--- src/rtl/alu_shift_seq_pkg.sv ---
// Shared encodings for the multi-step shift/rotate sequencer: request kinds,
// the one-bit ALU op codes, FSM states and the ALU flag-bit indices.
`ifndef CIDX
`define CIDX 0
`endif
`ifndef ZIDX
`define ZIDX 1
`endif
`ifndef SIDX
`define SIDX 2
`endif
`ifndef VIDX
`define VIDX 3
`endif

package alu_shift_seq_pkg;

    typedef enum logic [2:0] {
        KIND_SHL = 3'd0,
        KIND_SHR = 3'd1,
        KIND_SHA = 3'd2,
        KIND_ROR = 3'd3,
        KIND_ROL = 3'd4
    } kind_e;

    localparam logic [5:0] ALU_OP_NONE = 6'h00;
    localparam logic [5:0] ALU_OP_ROR  = 6'h26;
    localparam logic [5:0] ALU_OP_ROL  = 6'h27;
    localparam logic [5:0] ALU_OP_SHL  = 6'h28;
    localparam logic [5:0] ALU_OP_SHR  = 6'h29;
    localparam logic [5:0] ALU_OP_SHA  = 6'h2A;

    typedef enum logic [1:0] {
        ST_IDLE = 2'd0,
        ST_RUN  = 2'd1,
        ST_DONE = 2'd2
    } state_e;

    // Illegal kinds map to ALU_OP_NONE, which doubles as the legality test.
    function automatic logic [5:0] kind_to_op(input logic [2:0] kind);
        logic [5:0] op;
        case (kind)
            KIND_SHL: op = ALU_OP_SHL;
            KIND_SHR: op = ALU_OP_SHR;
            KIND_SHA: op = ALU_OP_SHA;
            KIND_ROR: op = ALU_OP_ROR;
            KIND_ROL: op = ALU_OP_ROL;
            default:  op = ALU_OP_NONE;
        endcase
        return op;
    endfunction

    function automatic logic kind_is_legal(input logic [2:0] kind);
        return (kind_to_op(kind) != ALU_OP_NONE);
    endfunction

endpackage

--- src/rtl/alu_shift_seq.sv ---
// Shift/rotate sequencer: turns one "shift by N" request into N single-bit
// ALU ops, feeding result and flags back each step. Option: ALU_SEQ_ABORT_EN.
module alu_shift_seq
    import alu_shift_seq_pkg::*;
#(
    parameter int WIDTH  = 32,
    parameter int CWIDTH = 5
) (
    input  logic              clk,
    input  logic              reset,
    input  logic              req_valid,
    output logic              req_ready,
    input  logic [2:0]        req_kind,
    input  logic [CWIDTH-1:0] req_cnt,
    input  logic [WIDTH-1:0]  req_di,
    input  logic [WIDTH-1:0]  req_fi,
    output logic [5:0]        alu_op,
    output logic [WIDTH-1:0]  alu_di,
    output logic [WIDTH-1:0]  alu_fi,
    input  logic [WIDTH-1:0]  alu_res,
    input  logic [WIDTH-1:0]  alu_fo,
    output logic              busy,
    output logic              done_valid,
    input  logic              done_ready,
    output logic [WIDTH-1:0]  res,
    output logic [WIDTH-1:0]  fo,
    output logic              err
`ifdef ALU_SEQ_ABORT_EN
    ,
    input  logic              abort
`endif
);

    localparam logic [CWIDTH-1:0] CNT_ZERO = {CWIDTH{1'b0}};
    localparam logic [CWIDTH-1:0] CNT_ONE  = {{(CWIDTH-1){1'b0}}, 1'b1};

    state_e              state_r, state_s;
    logic [WIDTH-1:0]    wd_r, wd_s;
    logic [WIDTH-1:0]    wf_r, wf_s;
    logic [CWIDTH-1:0]   cnt_r, cnt_s;
    logic [5:0]          op_r, op_s;
    logic [WIDTH-1:0]    res_r, res_s;
    logic [WIDTH-1:0]    fo_r, fo_s;
    logic                err_r, err_s;
    logic                done_valid_r, done_valid_s;
    logic                req_ready_r, req_ready_s;
    logic                busy_r, busy_s;
    logic                abort_s;

`ifdef ALU_SEQ_ABORT_EN
    assign abort_s = abort;
`else
    assign abort_s = 1'b0;
`endif

    // Next-state and next-register values for the sequencer FSM
    always_comb begin
        state_s      = state_r;
        wd_s         = wd_r;
        wf_s         = wf_r;
        cnt_s        = cnt_r;
        op_s         = op_r;
        res_s        = res_r;
        fo_s         = fo_r;
        err_s        = err_r;
        done_valid_s = done_valid_r;
        req_ready_s  = req_ready_r;
        busy_s       = busy_r;
        case (state_r)
            ST_IDLE: begin
                if (req_valid && req_ready_r) begin
                    wd_s        = req_di;
                    wf_s        = req_fi;
                    cnt_s       = req_cnt;
                    req_ready_s = 1'b0;
                    busy_s      = 1'b1;
                    if (!kind_is_legal(req_kind)) begin
                        state_s      = ST_DONE;
                        res_s        = req_di;
                        fo_s         = req_fi;
                        err_s        = 1'b1;
                        done_valid_s = 1'b1;
                    end else if (req_cnt == CNT_ZERO) begin
                        state_s      = ST_DONE;
                        res_s        = req_di;
                        fo_s         = req_fi;
                        err_s        = 1'b0;
                        done_valid_s = 1'b1;
                    end else begin
                        state_s = ST_RUN;
                        op_s    = kind_to_op(req_kind);
                    end
                end else begin
                    state_s = ST_IDLE;
                end
            end
            ST_RUN: begin
                // Abort wins over the final step and reports the pre-step word.
                if (abort_s) begin
                    state_s      = ST_DONE;
                    op_s         = ALU_OP_NONE;
                    res_s        = wd_r;
                    fo_s         = wf_r;
                    err_s        = 1'b1;
                    done_valid_s = 1'b1;
                end else begin
                    wd_s  = alu_res;
                    wf_s  = alu_fo;
                    cnt_s = cnt_r - CNT_ONE;
                    if (cnt_r == CNT_ONE) begin
                        state_s      = ST_DONE;
                        op_s         = ALU_OP_NONE;
                        res_s        = alu_res;
                        fo_s         = alu_fo;
                        err_s        = 1'b0;
                        done_valid_s = 1'b1;
                    end else begin
                        state_s = ST_RUN;
                    end
                end
            end
            ST_DONE: begin
                if (done_ready) begin
                    state_s      = ST_IDLE;
                    done_valid_s = 1'b0;
                    req_ready_s  = 1'b1;
                    busy_s       = 1'b0;
                end else begin
                    state_s = ST_DONE;
                end
            end
            default: begin
                state_s      = ST_IDLE;
                op_s         = ALU_OP_NONE;
                done_valid_s = 1'b0;
                req_ready_s  = 1'b1;
                busy_s       = 1'b0;
            end
        endcase
    end

    // State, working and output registers; reset aborts any operation
    always_ff @(posedge clk or negedge reset) begin
        if (!reset) begin
            state_r      <= ST_IDLE;
            wd_r         <= {WIDTH{1'b0}};
            wf_r         <= {WIDTH{1'b0}};
            cnt_r        <= CNT_ZERO;
            op_r         <= ALU_OP_NONE;
            res_r        <= {WIDTH{1'b0}};
            fo_r         <= {WIDTH{1'b0}};
            err_r        <= 1'b0;
            done_valid_r <= 1'b0;
            req_ready_r  <= 1'b1;
            busy_r       <= 1'b0;
        end else begin
            state_r      <= state_s;
            wd_r         <= wd_s;
            wf_r         <= wf_s;
            cnt_r        <= cnt_s;
            op_r         <= op_s;
            res_r        <= res_s;
            fo_r         <= fo_s;
            err_r        <= err_s;
            done_valid_r <= done_valid_s;
            req_ready_r  <= req_ready_s;
            busy_r       <= busy_s;
        end
    end

    assign req_ready  = req_ready_r;
    assign alu_op     = op_r;
    assign alu_di     = wd_r;
    assign alu_fi     = wf_r;
    assign busy       = busy_r;
    assign done_valid = done_valid_r;
    assign res        = res_r;
    assign fo         = fo_r;
    assign err        = err_r;

endmodule

--- config.mk ---
export PLATFORM = asap7
export DESIGN_NAME = alu_shift_seq
export DESIGN_NICKNAME = d
export VERILOG_FILES = /design/src/rtl/alu_shift_seq_pkg.sv /design/src/rtl/alu_shift_seq.sv
export SDC_FILE = /design/constraint.sdc
export NUM_CORES = 1
export LEC_CHECK = 0
export BUFFER_PORTS_ARGS = -buffer_cell BUFx3_ASAP7_75t_R
export CORE_MARGIN = 1
export CORE_UTILIZATION = 59
export CORNER = BC
export CTS_BUF_LIST = BUFx2_ASAP7_75t_R BUFx4_ASAP7_75t_R BUFx8_ASAP7_75t_R
export DETAILED_ROUTE_END_ITERATION = 8
export PLACE_DENSITY = 0.88
export SLEW_MARGIN = 20
export SYNTH_ARGS = -nofsm -noshare
export SYNTH_HDL_FRONTEND = slang
export SYNTH_SLANG_ARGS = --single-unit
--- constraint.sdc ---
# times in ps, capacitances in fF
create_clock -name clk -period 359 [get_ports clk]
set_clock_uncertainty 10 [all_clocks]
set_input_delay 71.8 -clock clk [delete_from_list [all_inputs] [get_ports clk]]
set_output_delay 71.8 -clock clk [all_outputs]
set_load 0.5 [all_outputs]
After elaboration in Yosys (flattened, before gate mapping). Cells that the tools add are included. W data, S select, Z words.

Logic and storage cells: 84. Register bits: 145.

Reduce and logical (&&, ||, !) cells: 11. $add $sub $neg: 1. Muxes and demuxes: 46. Equal/unequal tests: 13. Bitwise logic cells: 2.

Operators with widths (count): $mux W32 (10); $pmux W32 S2 (4); $mux W6 (6); $pmux W6 S5 (1); $pmux W6 S3 (1); $mux W1 (12); $mux W2 (5); $ne A2 B2 Y1 const B (5); $pmux W5 S2 (1); $pmux W1 S3 (3); $reduce_and A4 Y1 (2); $eq A3 B2 Y1 const B (2); $pmux W2 S3 (1); $reduce_bool A6 Y1 (1); $eq A5 B1 Y1 const B (1); $logic_not A5 Y1 (1); $mux W5 (1); $reduce_and A5 Y1 (1); $sub A5 B1 Y5 const B (1); $eq A3 B1 Y1 const B (1); $eq A3 B3 Y1 const B (1); $logic_not A3 Y1 (1); $ne A3 B3 Y1 const B (1); $reduce_and A3 Y1 (1); 8 further kinds (9).

Depth between registers and ports, before layout. Gate-level depths: netlist of the first run.

Word-level depth: 8. Mapped depth: 8. Mapped depth without buffers: 4.

Least setup slack after synthesis of the first run. OpenSTA, ideal clock, no wires.

Kind: input port to flip-flop. Start: in req_cnt[4]. End: reg fo_r[13] (netlist: fo[13]). Stages on the path: 6. Data arrival time: 198.7 ps. Slack: 135.6 ps. Data required time: 334.4 ps. Path buffers: 2. Path through: OR5x1 -> NAND2x2 -> BUFx6f -> BUFx6f -> AO211x2 -> OA21x2.

Word-level cells in the longest chain between the ends: 3.

Ends and longest elaborated chain: start: declaration (RTL line alu_shift_seq.sv:14) `input logic [CWIDTH-1:0] req_cnt,`; $logic_not A5 Y1 (RTL line alu_shift_seq.sv:83) `end else if (req_cnt == CNT_ZERO) begin`; $ne A3 B3 Y1 (no line); $reduce_and A4 Y1 (no line); end signal: assignment (RTL line alu_shift_seq.sv:151) `fo_r <= {WIDTH{1'b0}};`; end signal: assignment (RTL line alu_shift_seq.sv:163) `fo_r <= fo_s;`; end: declaration (RTL line alu_shift_seq.sv:43) `logic [WIDTH-1:0] fo_r, fo_s;`.

Every way passes these cells. A chain may end at the register's enable or synchronous reset.

Final worst setup path of the first run.
Start: reg state_r[1]. End: reg res_r[31] (netlist: res[31]).

Word-level cells in the longest chain between the ends: 3. Elaborated cells between the ends (all ways): 8.

Ends and longest elaborated chain: start: declaration (RTL line alu_shift_seq.sv:37) `state_e state_r, state_s;`; start signal: assignment (RTL line alu_shift_seq.sv:157) `state_r <= state_s;`; $eq A2 B1 Y1 or $logic_not A2 Y1 (tied branches) (RTL line alu_shift_seq.sv:69) `case (state_r)`; $ne A2 B2 Y1 (no line), or another cell as far along; $reduce_and A4 Y1 (no line); end signal: assignment (RTL line alu_shift_seq.sv:150) `res_r <= {WIDTH{1'b0}};`; end signal: assignment (RTL line alu_shift_seq.sv:162) `res_r <= res_s;`; end: declaration (RTL line alu_shift_seq.sv:42) `logic [WIDTH-1:0] res_r, res_s;`.

Several ways; a longest one is shown, not always the timed one.

==> impl_metrics.ini, run 1 <==
[die]
dieArea_um2 = 265.7
rows = 52
start_util_pct = 60.29
coreArea_um2 = 200.2
die_h_um = 16.30
boundaryPins = 278
die_x_um = 16.30

[place]
gp_congestion = 0.5602
portBuffers = 276
dp_hpwl_mm = 2.127
pre_cts_ws_ps = 87.07

[power]
switching_share_pct = 31.71
leakagePower_nw = 70.88
p_int_mw = 2.445
combPwrFrac_pct = 53.5
vdd_ir_drop_max_mv = 6.867
power.switching_mw = 1.135
p_seq_share_pct = 32.8
p_clk_share_pct = 13.7
powerDensity_mw_per_mm2 = 23470

[yosys]
synth_warnings = 1
yosysTopAreaCellShare_pct = 45.23
synth.distinct_cells = 37
syn-cell-area_um2 = 120.7
syn-instance-count = 816
synth_seq_cells = 144
synthTopCellsByArea = DFFASRHQNx1 (45%), AO211x2 (12%), OA21x2 (11%)
synth_top_area_cell = DFFASRHQNx1
synth_area_per_cell_um2 = 0.1479
seq_area_frac_synth_pct = 45.23

[sta]
final-hold-violation-count = 0
fin_crit_ps = 315.3
period_share_pct = 87.82
rsz0062_at_grt = no
setup_viol = 0
max_slew_margin_pct = 7.589
fin_setup_tns_ps = 0
maxClockFrequency_ghz = 3.172
tightest_slew_ps = 295.7
maxSlewViolCount = 0
fin_ws_ps = 43.71

[routing]
via_per_inst = 7.102
drt_pre_antenna_iters = 4
drc = 0
post_drt_wl_per_cell_um = 2.234
drt_iter0_drc = 337
drt_wl_total_mm = 2.924
ant_nets = 0
vias = 9297

[global_route]
grt_overflow_total = 0
grt_pass1_wl_mm = 4.570
grt_pass1_vias = 8782
grtUsageTotal_pct = 13.46
grt_max_degree = 95

[worst_setup_path]
worstPathRequired_ps = 391
worstPathCellList = BUFx6f > AND3x1 > AO21x1 > OA21x2
r2r-end = res[31]$_DFFE_PN0P_
critPathKind = flop to flop
path_max_fanout = 94
cp-start-kind = flop
cp_data_arrival_time_ps = 347
reg2regPathDepth = 4
worst_path_max_delay_cell = DFFASRHQNx1
regToRegStartpoint = state_r[1]$_DFF_PN0_
rrSetupSlack_ps = 44
critPathCaptureType = flop
cp_slowest_stage_delay_ps = 83

[clock_tree]
htreeDepth = 4
cts_tree = done
ctsResizeCount = 0
clk_latency_ps = 59
cts-root-buf = BUFx4
cts.sinks = 144
postCtsSetupBuffers = 0
cts_inserted_buffers = 17
clock_path_buffers = 2
clkSlewWorstSetupHoldPaths_ps = 14
cts_hold_buf = 0

[final_layout]
diodes = 0
drive_above_1_share_pct = 44.15
layout_common_cells = BUFx3 (286), INVx1 (145), DFFASRHQNx1 (144), TIEHIx1 (144), AO21x1 (134)
nets = 1333
mostFrequentLayoutCell = BUFx3
area_delta_synth_final_pct = 26.40

[status]
outcome = complete, no violations

[hold_path]
hp-class = input port to async pin

[run]
maxCapViolCount = 0
==> sequential cells by signal, indices dropped and copies added, names as in the netlist <==
name,cells
alu_di,32
alu_fi,32
fo,32
res,32
alu_op,5
cnt_r,5
state_r,2
busy,1
done_valid,1
err,1
req_ready,1
==> worst max path at each step <==
stage,startpoint,endpoint,slack [ps],depth (start not counted)
floorplan,req_cnt[4],fo[13]$_DFFE_PN0P_,136,6
finish,state_r[1]$_DFF_PN0_,res[31]$_DFFE_PN0P_,44,4
global route,state_r[0]$_DFF_PN0_,alu_di[31]$_DFFE_PN0P_,46,6
CTS,state_r[0]$_DFF_PN0_,fo[0]$_DFFE_PN0P_,82,6
global placement,state_r[1]$_DFF_PN0_,res[2]$_DFFE_PN0P_,90,5
detailed placement,state_r[0]$_DFF_PN0_,alu_di[29]$_DFFE_PN0P_,87,6
==> stage by stage <==
step | util, % | std cells | power, mW | hold WS, ps | area (um2)
after global placement | 74.12 | 1278 | 3.060 | 28.32 | 148.4
after floorplan | - | 959 | 2.476 | 27.35 | 126.9
final | 76.21 | 1309 | 3.580 | 8.938 | 152.5
after CTS | 76.21 | 1309 | 3.583 | 13.35 | 152.5
after global routing | 76.21 | 1309 | 3.692 | 8.974 | 152.5
after detailed placement | 74.12 | 1278 | 3.100 | 28.68 | 148.4
==> worst max-delay path: cells and delay by family, from the launching register on <==
kind / cells / cell delay, ps
AND/OR/NAND/NOR: 1 / 43
flip-flops: 1 / 83
buffers and inverters: 1 / 32
AO/OA/AOI/OAI: 2 / 35
==> kinds of logic after synthesis <==
kind of cell / count (synthesis) / share of synthesized area [%]
buf+inv: 225 / 11.82
compound gates: 349 / 35.48
xor+xnor: 1 / 0.1329
simple gates: 95 / 7.261
other cells: 2 / 0.07249
flops: 144 / 45.23
==> area by class of cell <==
| class | count | area (um2) |
|---|---|---|
| fill | 951 | 47.62 |
| timing repair buffer | 293 | 26.04 |
| tap | 104 | 3.033 |
| clock inverter | 12 | 1.035 |
| clock buffer | 19 | 3.149 |
| multi-input combinational | 445 | 51.88 |
| inverter | 147 | 6.474 |
| tie | 145 | 6.342 |
| sequential | 144 | 54.59 |
==> synth_stat cells <==
master	number
AO22x1	1
TIEHIx1	1
AND2x4	1
INVx2	1
AND3x1	68
AO211x2	64
OR4x1	1
OAI21x1	4
INVx3	1
AO221x1	2
OR3x1	3
NOR2x1	5
OA21x2	128
AO21x1	134
TIELOx1	1
AND5x2	1
AND5x1	2
XOR2x2	1
AND2x2	4
OR5x1	1
NAND2x1	5
AOI211x1	1
AOI21x1	3
OA211x2	1
BUFx3	11
AO32x1	4
NAND2x2	1
INVx1	145
AND4x1	2
BUFx2	50
OR2x2	1
DFFASRHQNx1	144
BUFx12f	6
OAI22x1	4
AO31x2	1
AOI22x1	2
BUFx6f	11
==> routing by layer <==
layer	up-vias	global-route usage [%]	wire length, um
M1	3364	-	-
M2	4865	29.39	872
M3	886	27.48	1457
M4	178	5.617	458
M5	2	3.662	136
M6	2	0	0
M7	-	0	0
==> power by group through the flow <==
stage | Clock, mW | Combinational, mW | Sequential (mW)
floorplan | 0 | 1.31 | 1.17
global placement | 0 | 1.88 | 1.18
detailed placement | 0 | 1.91 | 1.19
CTS | 0.489 | 1.92 | 1.17
global route | 0.509 | 2.00 | 1.19
finish | 0.489 | 1.92 | 1.17
No activity file was read; power rests on OpenSTA's default activity.
==> run 2, diff against run 1 <==
- CELL_PAD_IN_SITES_DETAIL_PLACEMENT: not set -> 1
- CELL_PAD_IN_SITES_GLOBAL_PLACEMENT: not set -> 1
- CORE_UTILIZATION: 59 -> 46
==> impl_metrics.ini, run 2 (synthesis results as in run 1) <==
[status]
outcome = complete, no violations

[routing]
drt_iter0_drc = 164
post_drt_wl_per_cell_um = 2.443
wl_m3_mm = 1.545
drt_pre_antenna_iters = 4
drt_wl_total_mm = 3.242
dr_wl_m4_um = 388
drc = 0
vias = 9416
ant_nets = 0
top_layer_used = M5
drt-m2-wl_mm = 1.147
via_per_inst = 7.096

[die]
die_h_um = 18.20
die_x_um = 18.20
start_util_pct = 46.92
dieArea_um2 = 331.1
boundaryPins = 278
rows = 59
coreArea_um2 = 257.2

[final_layout]
stdcell_area_um2 = 153.3
diodes = 0
utilization_pct = 59.61
nets = 1336
mostFrequentLayoutCell = BUFx3
area_delta_synth_final_pct = 27.05
drive_above_1_share_pct = 44.42
layout_common_cells = BUFx3 (288), INVx1 (145), DFFASRHQNx1 (144), TIEHIx1 (144), AO21x1 (133)

[place]
gp_congestion = 0.5403
dp_hpwl_mm = 2.330
portBuffers = 276
dpl_cell_area_um2 = 149.1

[worst_setup_path]
worstPathRequired_ps = 392
worstSetupEndpoint = alu_fi[11]$_DFFE_PN0P_
worst_path_max_delay_cell = DFFASRHQNx1
cp_data_arrival_time_ps = 331
critPathCaptureType = flop
cp_slowest_stage_delay_ps = 73
reg2regPathDepth = 6
cp-start-kind = flop
r2r-end = alu_fi[11]$_DFFE_PN0P_
rrSetupSlack_ps = 60
critPathKind = flop to flop
critical_path.startpoint = state_r[0]$_DFF_PN0_
worstPathCellList = INVx3 > BUFx6f > NAND2x2 > BUFx3 > AO21x1 > OA21x2
regToRegStartpoint = state_r[0]$_DFF_PN0_
path_max_fanout = 70

[clock_tree]
cts.sinks = 144
clk_latency_ps = 59
cts_hold_buf = 0
postCtsSetupBuffers = 0
ctsResizeCount = 0
clkSlewWorstSetupHoldPaths_ps = 15
cts_inserted_buffers = 17
htreeDepth = 4
cts_tree = done
clock_path_buffers = 2
cts-root-buf = BUFx4

[sta]
fin_crit_ps = 298.8
maxClockFrequency_ghz = 3.347
tightest_slew_ps = 199.3
maxSlewViolCount = 0
fin_hold_ws_ps = 15.66
setup_viol = 0
rsz0062_at_grt = no
fin_setup_tns_ps = 0
max_slew_margin_pct = 37.73
period_share_pct = 83.22
final-hold-violation-count = 0

[power]
powerDensity_mw_per_mm2 = 23460
vdd_ir_drop_max_mv = 7.642
power_mw = 3.597
leakagePower_nw = 71.39

[run]
maxCapViolCount = 0

[global_route]
grtUsageTotal_pct = 11.78
grt_overflow_total = 0
grt_max_degree = 89
grt_pass1_wl_mm = 4.916
grt_pass1_vias = 9061

[hold_path]
hp-class = input port to flop
## run 2: cell types whose count changed in the layout (fill, tap and decap cells not counted), sizes merged
cell	previous run	this run
BUF	312	316
## run 2: how the worst min path moves through the flow
stage,startpoint,endpoint,cells after the start
floorplan,alu_op[3]$_DFFE_PN0P_,alu_op[3]$_DFFE_PN0P_,1
global placement,alu_op[2]$_DFFE_PN0P_,alu_op[2]$_DFFE_PN0P_,1
detailed placement,alu_op[2]$_DFFE_PN0P_,alu_op[2]$_DFFE_PN0P_,1
CTS,req_cnt[1],cnt_r[1]$_DFFE_PN0P_,3
global route,req_cnt[1],cnt_r[1]$_DFFE_PN0P_,3
finish,req_cnt[1],cnt_r[1]$_DFFE_PN0P_,3
## run 2: layout make-up
cell class                      count  area [um2]
Sequential cell                   144       54.59
Multi-Input combinational cell    445       51.89
Inverter                          147       6.474
Timing Repair Buffer              296       26.36
Clock inverter                     12       1.006
Clock buffer                       20       3.222
Tie cell                          145       6.342
Fill cell                        1889       103.9
Tap cell                          118       3.441
## run 2: metal layers
| layer | vias to the layer above | track usage, % |
|---|---|---|
| M2 | 5164 | 27.25 |
| M3 | 703 | 23.20 |
| M4 | 178 | 4.137 |
| M7 | - | 0 |
| M1 | 3371 | - |
| M6 | 0 | 0 |
| M5 | 0 | 3.412 |
## run 2: power breakdown
| group | total [mW] | leakage (nW) | internal, mW | switching (mW) |
|---|---|---|---|---|
| sequential | 1.17 | 17.1 | 1.06 | 0.108 |
| clock | 0.496 | 3.48 | 0.248 | 0.248 |
| combinational | 1.93 | 50.8 | 1.14 | 0.790 |
| total | 3.60 | 71.4 | 2.45 | 1.15 |
## run 2: critical path: cells and delay by family, from the launching register on
family | cells | cell delay, ps
flops | 1 | 73
compound gates | 2 | 46
simple gates | 1 | 22
buf+inv | 3 | 75
## run 2: metrics by stage
step | setup slack [ps] | std cells
4_1_cts | 95.86 | 1327
2_1_floorplan | 135.6 | 959
3_3_place_gp | 80.22 | 1295
3_5_place_dp | 77.35 | 1295
6_report | 60.23 | 1327
5_1_grt | 64.65 | 1327
==> run 3, diff against run 2 <==
- CORE_UTILIZATION: 46 -> 43
- PLACE_DENSITY: 0.88 -> 0.83
- clock period: 359 -> 305 ps (I/O delays scaled with it)
==> impl_metrics.ini, run 3 (synthesis results as in run 1) <==
[status]
outcome = complete, no violations

[clock_tree]
cts_tree = done
clkSlewWorstSetupHoldPaths_ps = 14
cts_hold_buf = 0
clk_latency_ps = 59
clock_path_buffers = 2
cts_inserted_buffers = 17
htreeDepth = 4
cts-root-buf = BUFx4
cts.sinks = 144
ctsResizeCount = 0
postCtsSetupBuffers = 0

[global_route]
grt_pass1_wl_mm = 4.909
grtUsageTotal_pct = 11.07
grt_max_degree = 67
grt_overflow_total = 0
grt_pass1_vias = 9156

[power]
leakagePower_nw = 72.59
vdd_ir_drop_max_mv = 10.43
powerDensity_mw_per_mm2 = 27620

[place]
dp_hpwl_mm = 2.348
gp_congestion = 0.5517
dp.cells = 1301
pre_cts_ws_ps = 33.64
portBuffers = 276

[sta]
fin_ws_ps = 25.25
period_share_pct = 91.72
max_slew_margin_pct = 57.65
final-hold-violation-count = 0
setup_viol = 0
maxSlewViolCount = 0
fin_setup_tns_ps = 0
fin_crit_ps = 279.8
tightest_slew_ps = 135.5
maxClockFrequency_ghz = 3.575
rsz0062_at_grt = no

[routing]
drt_wl_total_mm = 3.247
drt_iter0_drc = 135
vias = 9343
via_per_inst = 7.009
drc = 0
drt_pre_antenna_iters = 4
post_drt_wl_per_cell_um = 2.436
ant_nets = 0

[die]
die_x_um = 18.75
dieArea_um2 = 351.6
rows = 61
coreArea_um2 = 274.8
start_util_pct = 43.91
boundaryPins = 278
die_h_um = 18.75

[hold_path]
hp-class = input port to async pin

[worst_setup_path]
critPathKind = flop to flop
cp-start-kind = flop
critPathCaptureType = flop
path_max_fanout = 33
worstPathRequired_ps = 337
cp_data_arrival_time_ps = 312

[final_layout]
diodes = 0
area_delta_synth_final_pct = 28.37
mostFrequentLayoutCell = BUFx3
nets = 1338
fin_cells = 1333
drive_above_1_share_pct = 44.51
layout_common_cells = BUFx3 (285), INVx1 (145), DFFASRHQNx1 (144), TIEHIx1 (144), AO21x1 (133)

[run]
maxCapViolCount = 0
[run 3: where the power goes]
| part | total (mW) | switching [mW] | leakage, nW | internal [mW] |
|---|---|---|---|---|
| combinational | 2.27 | 0.928 | 51.6 | 1.35 |
| sequential | 1.38 | 0.127 | 17.1 | 1.25 |
| clock | 0.626 | 0.308 | 3.89 | 0.318 |
[run 3: layer usage]
| layer | share of wire (%) | track usage, % | wire [um] | vias to the layer above |
|---|---|---|---|---|
| M7 | 0 | 0 | 0 | - |
| M2 | 37 | 24.74 | 1199 | 5231 |
| M1 | - | - | - | 3375 |
| M3 | 48 | 22.45 | 1563 | 572 |
| M5 | 4.6 | 2.948 | 149 | 0 |
| M4 | 10 | 4.218 | 334 | 165 |
| M6 | 0 | 0 | 0 | 0 |
[run 3: layout make-up]
class	count	area, um2
Inverter	147	6.474
Tie cell	145	6.342
Clock buffer	20	3.426
Sequential cell	144	54.59
Tap cell	122	3.558
Fill cell	1954	119.9
Timing Repair Buffer	298	26.83
Multi-Input combinational cell	445	51.89
Clock inverter	12	1.808
[run 3: path summary, 6_finish.rpt]
check	to	depth (start not counted)	slack, ps	start
worst max-delay path	res[1]$_DFFE_PN0P_	5	25	state_r[0]$_DFF_PN0_
worst min register to register	alu_op[2]$_DFFE_PN0P_	1	29	alu_op[2]$_DFFE_PN0P_
worst min-delay path	alu_op[2]$_DFFE_PN0P_	1	1	reset
max in group asynchronous	alu_fi[29]$_DFFE_PN0P_	2	190	reset
worst max register to register	res[1]$_DFFE_PN0P_	5	25	state_r[0]$_DFF_PN0_
min in group clk	cnt_r[2]$_DFFE_PN0P_	3	4	req_cnt[2]
[run 3: per-stage QoR]
step | power, mW | hold slack, ps | utilization [%] | instance area (um2)
after global routing | 4.425 | 0.03066 | 56.37 | 154.9
after global placement | 3.643 | 28.57 | 54.46 | 149.7
after floorplan | 2.914 | 25.21 | - | 126.9
final | 4.278 | 1.456 | 56.37 | 154.9
after CTS | 4.307 | 1.903 | 56.37 | 154.9
after detailed placement | 3.681 | 28.35 | 54.46 | 149.7
[run 3: critical path, cell delays in order (launching register included)]
cell and delay, ps:
DFFASRHQNx1 71, INVx3 38, AND5x2 37, BUFx3 38
AO211x2 35, OA21x2 16
